### src/rtl/neuron_mac_seq_pkg.sv
// neuron_mac_seq_pkg: FSM states and Q8.8 constants shared by the neuron MAC
package neuron_mac_seq_pkg;
    typedef enum logic [1:0] {IDLE, RUN, BIAS, OUT} state_t;
    localparam int FRAC_W = 8;
    localparam logic signed [15:0] SAT_MAX = 16'sh7FFF;
    localparam logic signed [15:0] SAT_MIN = 16'sh8000;
    localparam int N_INPUTS_DEF = 28;
endpackage

### src/rtl/neuron_mac_seq_if.sv
// neuron_mac_seq_if: start/bias, activation stream, weight BRAM port and result handshake
interface neuron_mac_seq_if #(parameter int DATA_W = 16);
    logic              START;
    logic [DATA_W-1:0] BIAS;
    logic              BUSY;
    logic [DATA_W-1:0] X_DATA;
    logic              X_VALID;
    logic              X_READY;
    logic [4:0]        W_ADDR;
    logic              W_EN;
    logic              W_WE;
    logic [DATA_W-1:0] W_DI;
    logic [DATA_W-1:0] W_DO;
    logic [DATA_W-1:0] Y_DATA;
    logic              Y_VALID;
    logic              Y_READY;
    modport master (
        output START, BIAS, X_DATA, X_VALID, W_DO, Y_READY,
        input  BUSY, X_READY, W_ADDR, W_EN, W_WE, W_DI, Y_DATA, Y_VALID
    );
    modport slave (
        input  START, BIAS, X_DATA, X_VALID, W_DO, Y_READY,
        output BUSY, X_READY, W_ADDR, W_EN, W_WE, W_DI, Y_DATA, Y_VALID
    );
endinterface

### src/rtl/neuron_requant.sv
// neuron_requant: acc >>> FRAC_W, saturate to Q8.8, optional ReLU under NEURON_RELU_EN
module neuron_requant
    import neuron_mac_seq_pkg::*;
#(
    parameter int DATA_W = 16,
    parameter int ACC_W  = 40
) (
    input  logic signed [ACC_W-1:0] acc,
    output logic        [DATA_W-1:0] y
);
    logic signed [ACC_W-1:0] shifted;
    logic signed [ACC_W-1:0] sat;
    always_comb begin
        shifted = acc >>> FRAC_W;
        sat = shifted > ACC_W'(SAT_MAX) ? ACC_W'(SAT_MAX) :
              shifted < ACC_W'(SAT_MIN) ? ACC_W'(SAT_MIN) : shifted;
`ifdef NEURON_RELU_EN
        y = sat[ACC_W-1] ? '0 : sat[DATA_W-1:0];
`else
        y = sat[DATA_W-1:0];
`endif
    end
endmodule

### src/rtl/neuron_mac_seq.sv
// neuron_mac_seq: sequential Q8.8 neuron, one weight*activation MAC per cycle, then bias and requantise
module neuron_mac_seq
    import neuron_mac_seq_pkg::*;
#(
    parameter int N_INPUTS = N_INPUTS_DEF,
    parameter int DATA_W   = 16,
    parameter int ACC_W    = 40
) (
    input logic             CLK,
    input logic             RST_N,
    neuron_mac_seq_if.slave bus
);
    state_t state_q, state_d;
    logic signed [ACC_W-1:0] acc_q, acc_d, acc_bias;
    logic [4:0] addr_q, addr_d;
    logic [DATA_W-1:0] bias_q, bias_d, y_q, y_d, y_req;
    logic signed [2*DATA_W-1:0] prod;
    logic start_ok, accept, last;

    always_ff @(posedge CLK)
        if (!RST_N) state_q <= IDLE;
        else state_q <= state_d;

    always_comb begin
        state_d = state_q;
        case (state_q)
            IDLE: state_d = bus.START ? RUN : IDLE;
            RUN:  state_d = accept && last ? BIAS : RUN;
            BIAS: state_d = OUT;
            OUT:  state_d = bus.Y_READY ? IDLE : OUT;
            default: state_d = IDLE;
        endcase
    end

    always_comb begin
        bus.W_EN    = state_q == RUN;
        bus.X_READY = state_q == RUN;
        bus.BUSY    = state_q != IDLE;
        bus.Y_VALID = state_q == OUT;
        bus.W_ADDR  = addr_q;
        bus.W_WE    = 1'b0;
        bus.W_DI    = '0;
        bus.Y_DATA  = y_q;
    end

    // W_DO already holds the weight for addr_q: the BRAM reads it on the preceding negedge
    always_comb begin
        start_ok = state_q == IDLE && bus.START;
        accept   = state_q == RUN && bus.X_VALID;
        last     = addr_q == 5'(N_INPUTS - 1);
        prod     = $signed(bus.X_DATA) * $signed(bus.W_DO);
        acc_bias = acc_q + (ACC_W'($signed(bias_q)) <<< FRAC_W);
        acc_d    = start_ok ? '0 : accept ? acc_q + ACC_W'(prod) : state_q == BIAS ? acc_bias : acc_q;
        addr_d   = start_ok ? '0 : accept && !last ? addr_q + 5'd1 : addr_q;
        bias_d   = start_ok ? bus.BIAS : bias_q;
        y_d      = state_q == BIAS ? y_req : y_q;
    end

    neuron_requant #(.DATA_W(DATA_W), .ACC_W(ACC_W)) u_requant (.acc(acc_bias), .y(y_req));

    always_ff @(posedge CLK)
        if (!RST_N) begin
            acc_q  <= '0;
            addr_q <= '0;
            bias_q <= '0;
            y_q    <= '0;
        end else begin
            acc_q  <= acc_d;
            addr_q <= addr_d;
            bias_q <= bias_d;
            y_q    <= y_d;
        end
endmodule

### src/flat_wrapper.sv
// flat-port wrapper written by rule: the top's interface ports become plain ports
module neuron_mac_seq_flat import neuron_mac_seq_pkg::*;
#(
    parameter int N_INPUTS = N_INPUTS_DEF,
    parameter int DATA_W   = 16,
    parameter int ACC_W    = 40
)
  (CLK, RST_N, bus_START, bus_BIAS, bus_X_DATA, bus_X_VALID, bus_W_DO, bus_Y_READY, bus_BUSY, bus_X_READY, bus_W_ADDR, bus_W_EN, bus_W_WE, bus_W_DI, bus_Y_DATA, bus_Y_VALID);
  neuron_mac_seq_if #(.DATA_W(DATA_W)) bus_i ();
  input logic CLK;
  input logic RST_N;
  input wire logic [$bits(bus_i.START)-1:0] bus_START;
  input wire logic [$bits(bus_i.BIAS)-1:0] bus_BIAS;
  input wire logic [$bits(bus_i.X_DATA)-1:0] bus_X_DATA;
  input wire logic [$bits(bus_i.X_VALID)-1:0] bus_X_VALID;
  input wire logic [$bits(bus_i.W_DO)-1:0] bus_W_DO;
  input wire logic [$bits(bus_i.Y_READY)-1:0] bus_Y_READY;
  output wire logic [$bits(bus_i.BUSY)-1:0] bus_BUSY;
  output wire logic [$bits(bus_i.X_READY)-1:0] bus_X_READY;
  output wire logic [$bits(bus_i.W_ADDR)-1:0] bus_W_ADDR;
  output wire logic [$bits(bus_i.W_EN)-1:0] bus_W_EN;
  output wire logic [$bits(bus_i.W_WE)-1:0] bus_W_WE;
  output wire logic [$bits(bus_i.W_DI)-1:0] bus_W_DI;
  output wire logic [$bits(bus_i.Y_DATA)-1:0] bus_Y_DATA;
  output wire logic [$bits(bus_i.Y_VALID)-1:0] bus_Y_VALID;
  assign bus_i.START = bus_START;
  assign bus_i.BIAS = bus_BIAS;
  assign bus_i.X_DATA = bus_X_DATA;
  assign bus_i.X_VALID = bus_X_VALID;
  assign bus_i.W_DO = bus_W_DO;
  assign bus_i.Y_READY = bus_Y_READY;
  assign bus_BUSY = bus_i.BUSY;
  assign bus_X_READY = bus_i.X_READY;
  assign bus_W_ADDR = bus_i.W_ADDR;
  assign bus_W_EN = bus_i.W_EN;
  assign bus_W_WE = bus_i.W_WE;
  assign bus_W_DI = bus_i.W_DI;
  assign bus_Y_DATA = bus_i.Y_DATA;
  assign bus_Y_VALID = bus_i.Y_VALID;
  neuron_mac_seq #(.N_INPUTS(N_INPUTS), .DATA_W(DATA_W), .ACC_W(ACC_W)) u_core (.CLK(CLK), .RST_N(RST_N), .bus(bus_i));
endmodule
### config.mk
export PLATFORM = asap7
export DESIGN_NAME = neuron_mac_seq_flat
export DESIGN_NICKNAME = d
export VERILOG_FILES = /design/src/rtl/neuron_mac_seq_pkg.sv /design/src/rtl/neuron_mac_seq_if.sv /design/src/rtl/neuron_requant.sv /design/src/rtl/neuron_mac_seq.sv /design/src/flat_wrapper.sv
export SDC_FILE = /design/constraint.sdc
export NUM_CORES = 1
export LEC_CHECK = 0
export BUFFER_PORTS_ARGS = -buffer_cell BUFx2_ASAP7_75t_R
export CORE_MARGIN = 1.2
export CORE_UTILIZATION = 31
export CORNER = BC
export DETAILED_ROUTE_END_ITERATION = 6
export GPL_TIMING_DRIVEN = 1
export HOLD_SLACK_MARGIN = 2.0
export RECOVER_POWER = 25
export SLEW_MARGIN = 20
export SYNTH_ARGS = -nofsm -noshare
export SYNTH_HDL_FRONTEND = slang
export SYNTH_SLANG_ARGS = --single-unit
### constraint.sdc
# times in ps, capacitances in fF
create_clock -name CLK -period 1000 [get_ports CLK]
set_clock_uncertainty 5 [all_clocks]
set_input_delay 100 -clock CLK [delete_from_list [all_inputs] [get_ports CLK]]
set_output_delay 100 -clock CLK [all_outputs]
set_load 2 [all_outputs]
# Word-level counts from Yosys, hierarchy flattened
# Index checks and enable logic that the tools add are counted.
word_totals:
  reg_bits: 79
  elab_cells: 33
  input_bits: 53
  output_inout_bits: 42
op_classes:
  mul: 1
  add_sub_neg: 3
  reduce_logical: 9
  n_lt_le_gt_ge: 2
  n_bitwise: 1
  eq_ne: 4
  muxes: 8
op_table:
  columns: ["cell", "n"]
  rows:
  - ["$mux W40", 2]
  - ["$add A40 B24 Y40", 1]
  - ["$add A40 B40 Y40", 1]
  - ["$gt A32 B16 Y1 const B", 1]
  - ["$lt A32 B16 Y1 const B", 1]
  - ["$mul A16 B16 Y32", 1]
  - ["$mux W16", 2]
  - ["$pmux W2 S4", 1]
  - ["$add A5 B1 Y5 const B", 1]
  - ["$eq A5 B5 Y1 const B", 1]
  - ["$eq A2 B2 Y1 const B", 2]
  - ["$logic_and A1 B1 Y1", 4]
  - ["$mux W2", 2]
  - ["$reduce_bool A2 Y1", 2]
  - ["$eq A2 B1 Y1 const B", 1]
  - ["$logic_not A2 Y1", 1]
  - ["$reduce_or A2 Y1", 1]
  - ["$logic_not A1 Y1", 1]
  - ["$mux W1", 1]
  - ["$not A1 Y1", 1]

# Longest topological paths before layout
depth:
  word_depth: 5
  mapped_depth: 32
  depth_no_buf: 29

# By module
# Synthesis repeated with hierarchy kept, for this count alone.
unflattened:
  hier_cells: 2376
  hier_area_um2: 264.671
modules_own_cells:
  columns: ["mod", "area_per_inst_um2", "seq_area_each_um2", "cells_each", "instances"]
  rows:
  - ["neuron_mac_seq", 261.769, 23.036, 2347, 1]
  - ["neuron_requant", 2.901, 0.000, 29, 1]

# Worst setup path after synthesis
# Ideal clock, no wire load.
synth_timing:
  kind: "input to register"
  start: "input port bus_W_DO[2]"
  end: "register u_core.acc_q[35]"
  path_stages: 30
  setup_ps: 10.1
  path_slack_ps: 108.9
  path_buffers: 3
  t_required_ps: 984.9
  arrival_ps: 876.1
  path_cell_list: "BUFx2 > BUFx2 > AND2x2 > FAx1 > INVx1 > XNOR2x2 > AND3x1 > FAx1 > XNOR2x2 > AO21x1 > BUFx6f > NAND2x1 > XNOR2x2 > FAx1 > INVx1 > FAx1 > INVx1 > AOI221x1 > OR4x1 > OR4x1 > AO211x2 > OA211x2 > OA211x2 > OA211x2 > OR2x2 > AO21x2 > OA211x2 > AO21x1 > OR4x1 > OA211x2"
synth_between:
  elab_chain_cells: 3
synth_rtl:
  columns: ["item", "line", "text"]
  rows:
  - ["start, declared", "flat_wrapper.sv:16", "input wire logic [$bits(bus_i.W_DO)-1:0] bus_W_DO;"]
  - ["$mul A16 B16 Y32", "neuron_mac_seq.sv:51", "prod = $signed(bus.X_DATA) * $signed(bus.W_DO);"]
  - ["$add A40 B40 Y40", "neuron_mac_seq.sv:53", "acc_d = start_ok ? '0 : accept ? acc_q + ACC_W'(prod) : state_q == BIAS ? acc_bias : acc_q;"]
  - ["$mux W40", "neuron_mac_seq.sv:53", null]
  - ["end signal, assigned", "neuron_mac_seq.sv:63", "acc_q <= '0;"]
  - ["end signal, assigned", "neuron_mac_seq.sv:68", "acc_q <= acc_d;"]
  - ["end, declared", "neuron_mac_seq.sv:14", "logic signed [ACC_W-1:0] acc_q, acc_d, acc_bias;"]
# Every way passes these cells.
# A chain may end at the register's enable or synchronous reset.

# Worst setup path after layout
layout_timing:
  start: "input port bus_W_DO[1]"
  end: "register u_core.acc_q[34]"
# The elaborated chain is that of the path after synthesis.

==> results.cfg <==
[route]
drc = 0
postRouteAntennaNets = 0
m2Wirelength_mm = 2.62
m4_length_um = 408
drt_first_pass_iters = 4
drtIter0Drc = 455
viasPerCell = 7.12
num_vias = 19400
avgRoutedWirePerCell_um = 2.17
route.m3.wl_mm = 2.78
wirelength_mm = 5.90

[yosys]
synth_top_cell_by_area = FAx1
yosysSeqAreaShare_pct = 8.32
synth_top_area_share_pct = 17.4
ys_types = 45
async_reset_ff_share_pct = 0
yosys_most_used_dff = DFFHQNx1
ys_top_cells_by_area = FAx1, XNOR2x2, AND2x2
yosysWarnings = 1
synthTopCellsByCount = INVx1, AND2x2, FAx1
synth_seq_cells = 79
syn-cell-area_um2 = 277
avgSynthCellArea_um2 = 0.112
synth.most_common_cell = INVx1
synthCells = 2483

[timing]
rsz0062_at_grt = no
tightestPinTransition_ps = 180
period_share_pct = 88.5
timing.final.hold_violations = 0
tns_ps = 0
finalSetupViolations = 0
maxSlewViolCount = 0
min_period_ps = 885
slew_headroom_pct = 43.8
fmax_ghz = 1.13

[layout]
num-fill-cells = 4267
syn_to_final_growth_pct = 2.23
final_nets = 2732
post_route_cells_drive_above_1_share_pct = 40.3
diodes = 0

[clock_tree]
cts_resized = 0
clkSinkCount = 79
cts_tree = built
cts_root_buf = BUFx8
cts_hold_buf = 0
clock_latency_ps = 46
path_clk_slew_ps = 14
postCtsSetupRepairBufs = 0
cts_buffer_depth = 2
h-tree-depth = 3
cts_buffers = 9

[placed_design]
gp_congestion = 0.578
place_hpwl_mm = 4.83
portBuffers = 77

[global_route]
grt_pass1_wl_mm = 9.39
gr-total-overflow = 0
grt_max_degree = 48
track_usage_pct = 6.86
grt_pass1_vias = 17700

[setup_path]
slowest_stage = FAx1
worst-path-max-fanout = 13
crit_family = adder cells
critPathMaxStageDelay_ps = 88
critical_path_buf_inv_count = 6
cp-start-kind = input pin
worstSetupPathType = input pin to register
worstPathArrival_ps = 923
crit_required_ps = 1038
cp-end-kind = register

[floorplanning]
start_util_pct = 31.3
die_h_um = 32.3
rows = 110
ios = 95
core_um2 = 885
die_area_um2 = 1040
die_w_um = 32.3

[flow_run]
max_cap_viol_count = 0

[run_status]
status = finished, final reports clean

[min_path]
hold_path_class = register to register
worst min-delay path, stage by stage (launching register included):
cell	delay, ps
DFFHQNx1	41
NAND2x1	7
AND3x1	12
routing by layer:
metal,part of all wire (%),global-route usage (%),vias to the layer above
M7,0,0,-
M6,0,0,0
M5,1.7,1.04,0
M4,6.9,0.925,80
M3,47,13.2,893
M2,44,18.1,11100
M1,-,-,7282
final timing paths:
kind | slack (ps) | end | start | depth (start not counted)
max | 115 | u_core.acc_q[34] | bus_W_DO[1] | 30
max reg2reg | 419 | u_core.bus.Y_DATA[1] | u_core.acc_q[8] | 20
min | 43 | u_core.bus.W_ADDR[2] | u_core.bus.W_ADDR[2] | 2
min reg2reg | 43 | u_core.bus.W_ADDR[2] | u_core.bus.W_ADDR[2] | 2
area by class of cell:
cell class                      count  area, µm²  share of cell area (%)
Sequential cell                    79       23.0                    8.14
Tie cell                           17      0.744                   0.263
Clock inverter                      4      0.642                   0.227
Clock buffer                       11       2.04                   0.721
Multi-Input combinational cell   1788        222                    78.3
Inverter                          456       19.9                    7.05
Timing Repair Buffer               92       6.93                    2.45
Tap cell                          276       8.05                    2.84
placed cells by master (no fill, tap or decap), types with 17 or more instances in the layout:
cell / n
OR4x1: 23
OR2x2: 73
OR3x1: 64
FAx1: 236
BUFx2: 77
AND2x2: 281
NAND2x1: 140
MAJx2: 70
AND4x1: 30
OA211x2: 84
OA21x2: 86
TIELOx1: 17
OAI21x1: 30
AND3x1: 70
XOR2x2: 81
AOI21x1: 40
DFFHQNx1: 79
XNOR2x2: 163
NOR2x1: 86
AO21x1: 91
INVx1: 456
through the flow:
| step | utilization [%] | cell area [µm²] | setup WS, ps | std cells | hold slack, ps |
|---|---|---|---|---|---|
| after floorplan | - | 278 | 109 | 2499 | 40.7 |
| after global placement | 31.7 | 280 | 71.3 | 2708 | 42.6 |
| after detailed placement | 31.7 | 280 | 63.9 | 2708 | 42.6 |
| after CTS | 32.0 | 283 | 119 | 2723 | 43.2 |
| after global routing | 32.0 | 283 | 84.9 | 2723 | 44.3 |
| final | 32.0 | 283 | 115 | 2723 | 43.0 |
flip-flops by register name (all words and copies together) (netlist names):
signal,flops
u_core.bus.W_ADDR,5
u_core.bias_q,16
u_core.bus.Y_DATA,16
u_core.state_q,2
u_core.acc_q,40
cell families after synthesis:
family / share of synthesized area [%]
and+or+nand+nor: 26.8
buffers and inverters: 11.6
AOI/OAI and AO/OA: 18.0
adders and majority gates: 20.7
xor gates and xnor gates: 14.6
DFF: 8.32
other: 0.0158
Power is left out: the tool's default activity adds up to more than one toggle a clock period on the data nets, which glitch-free logic cannot reach.
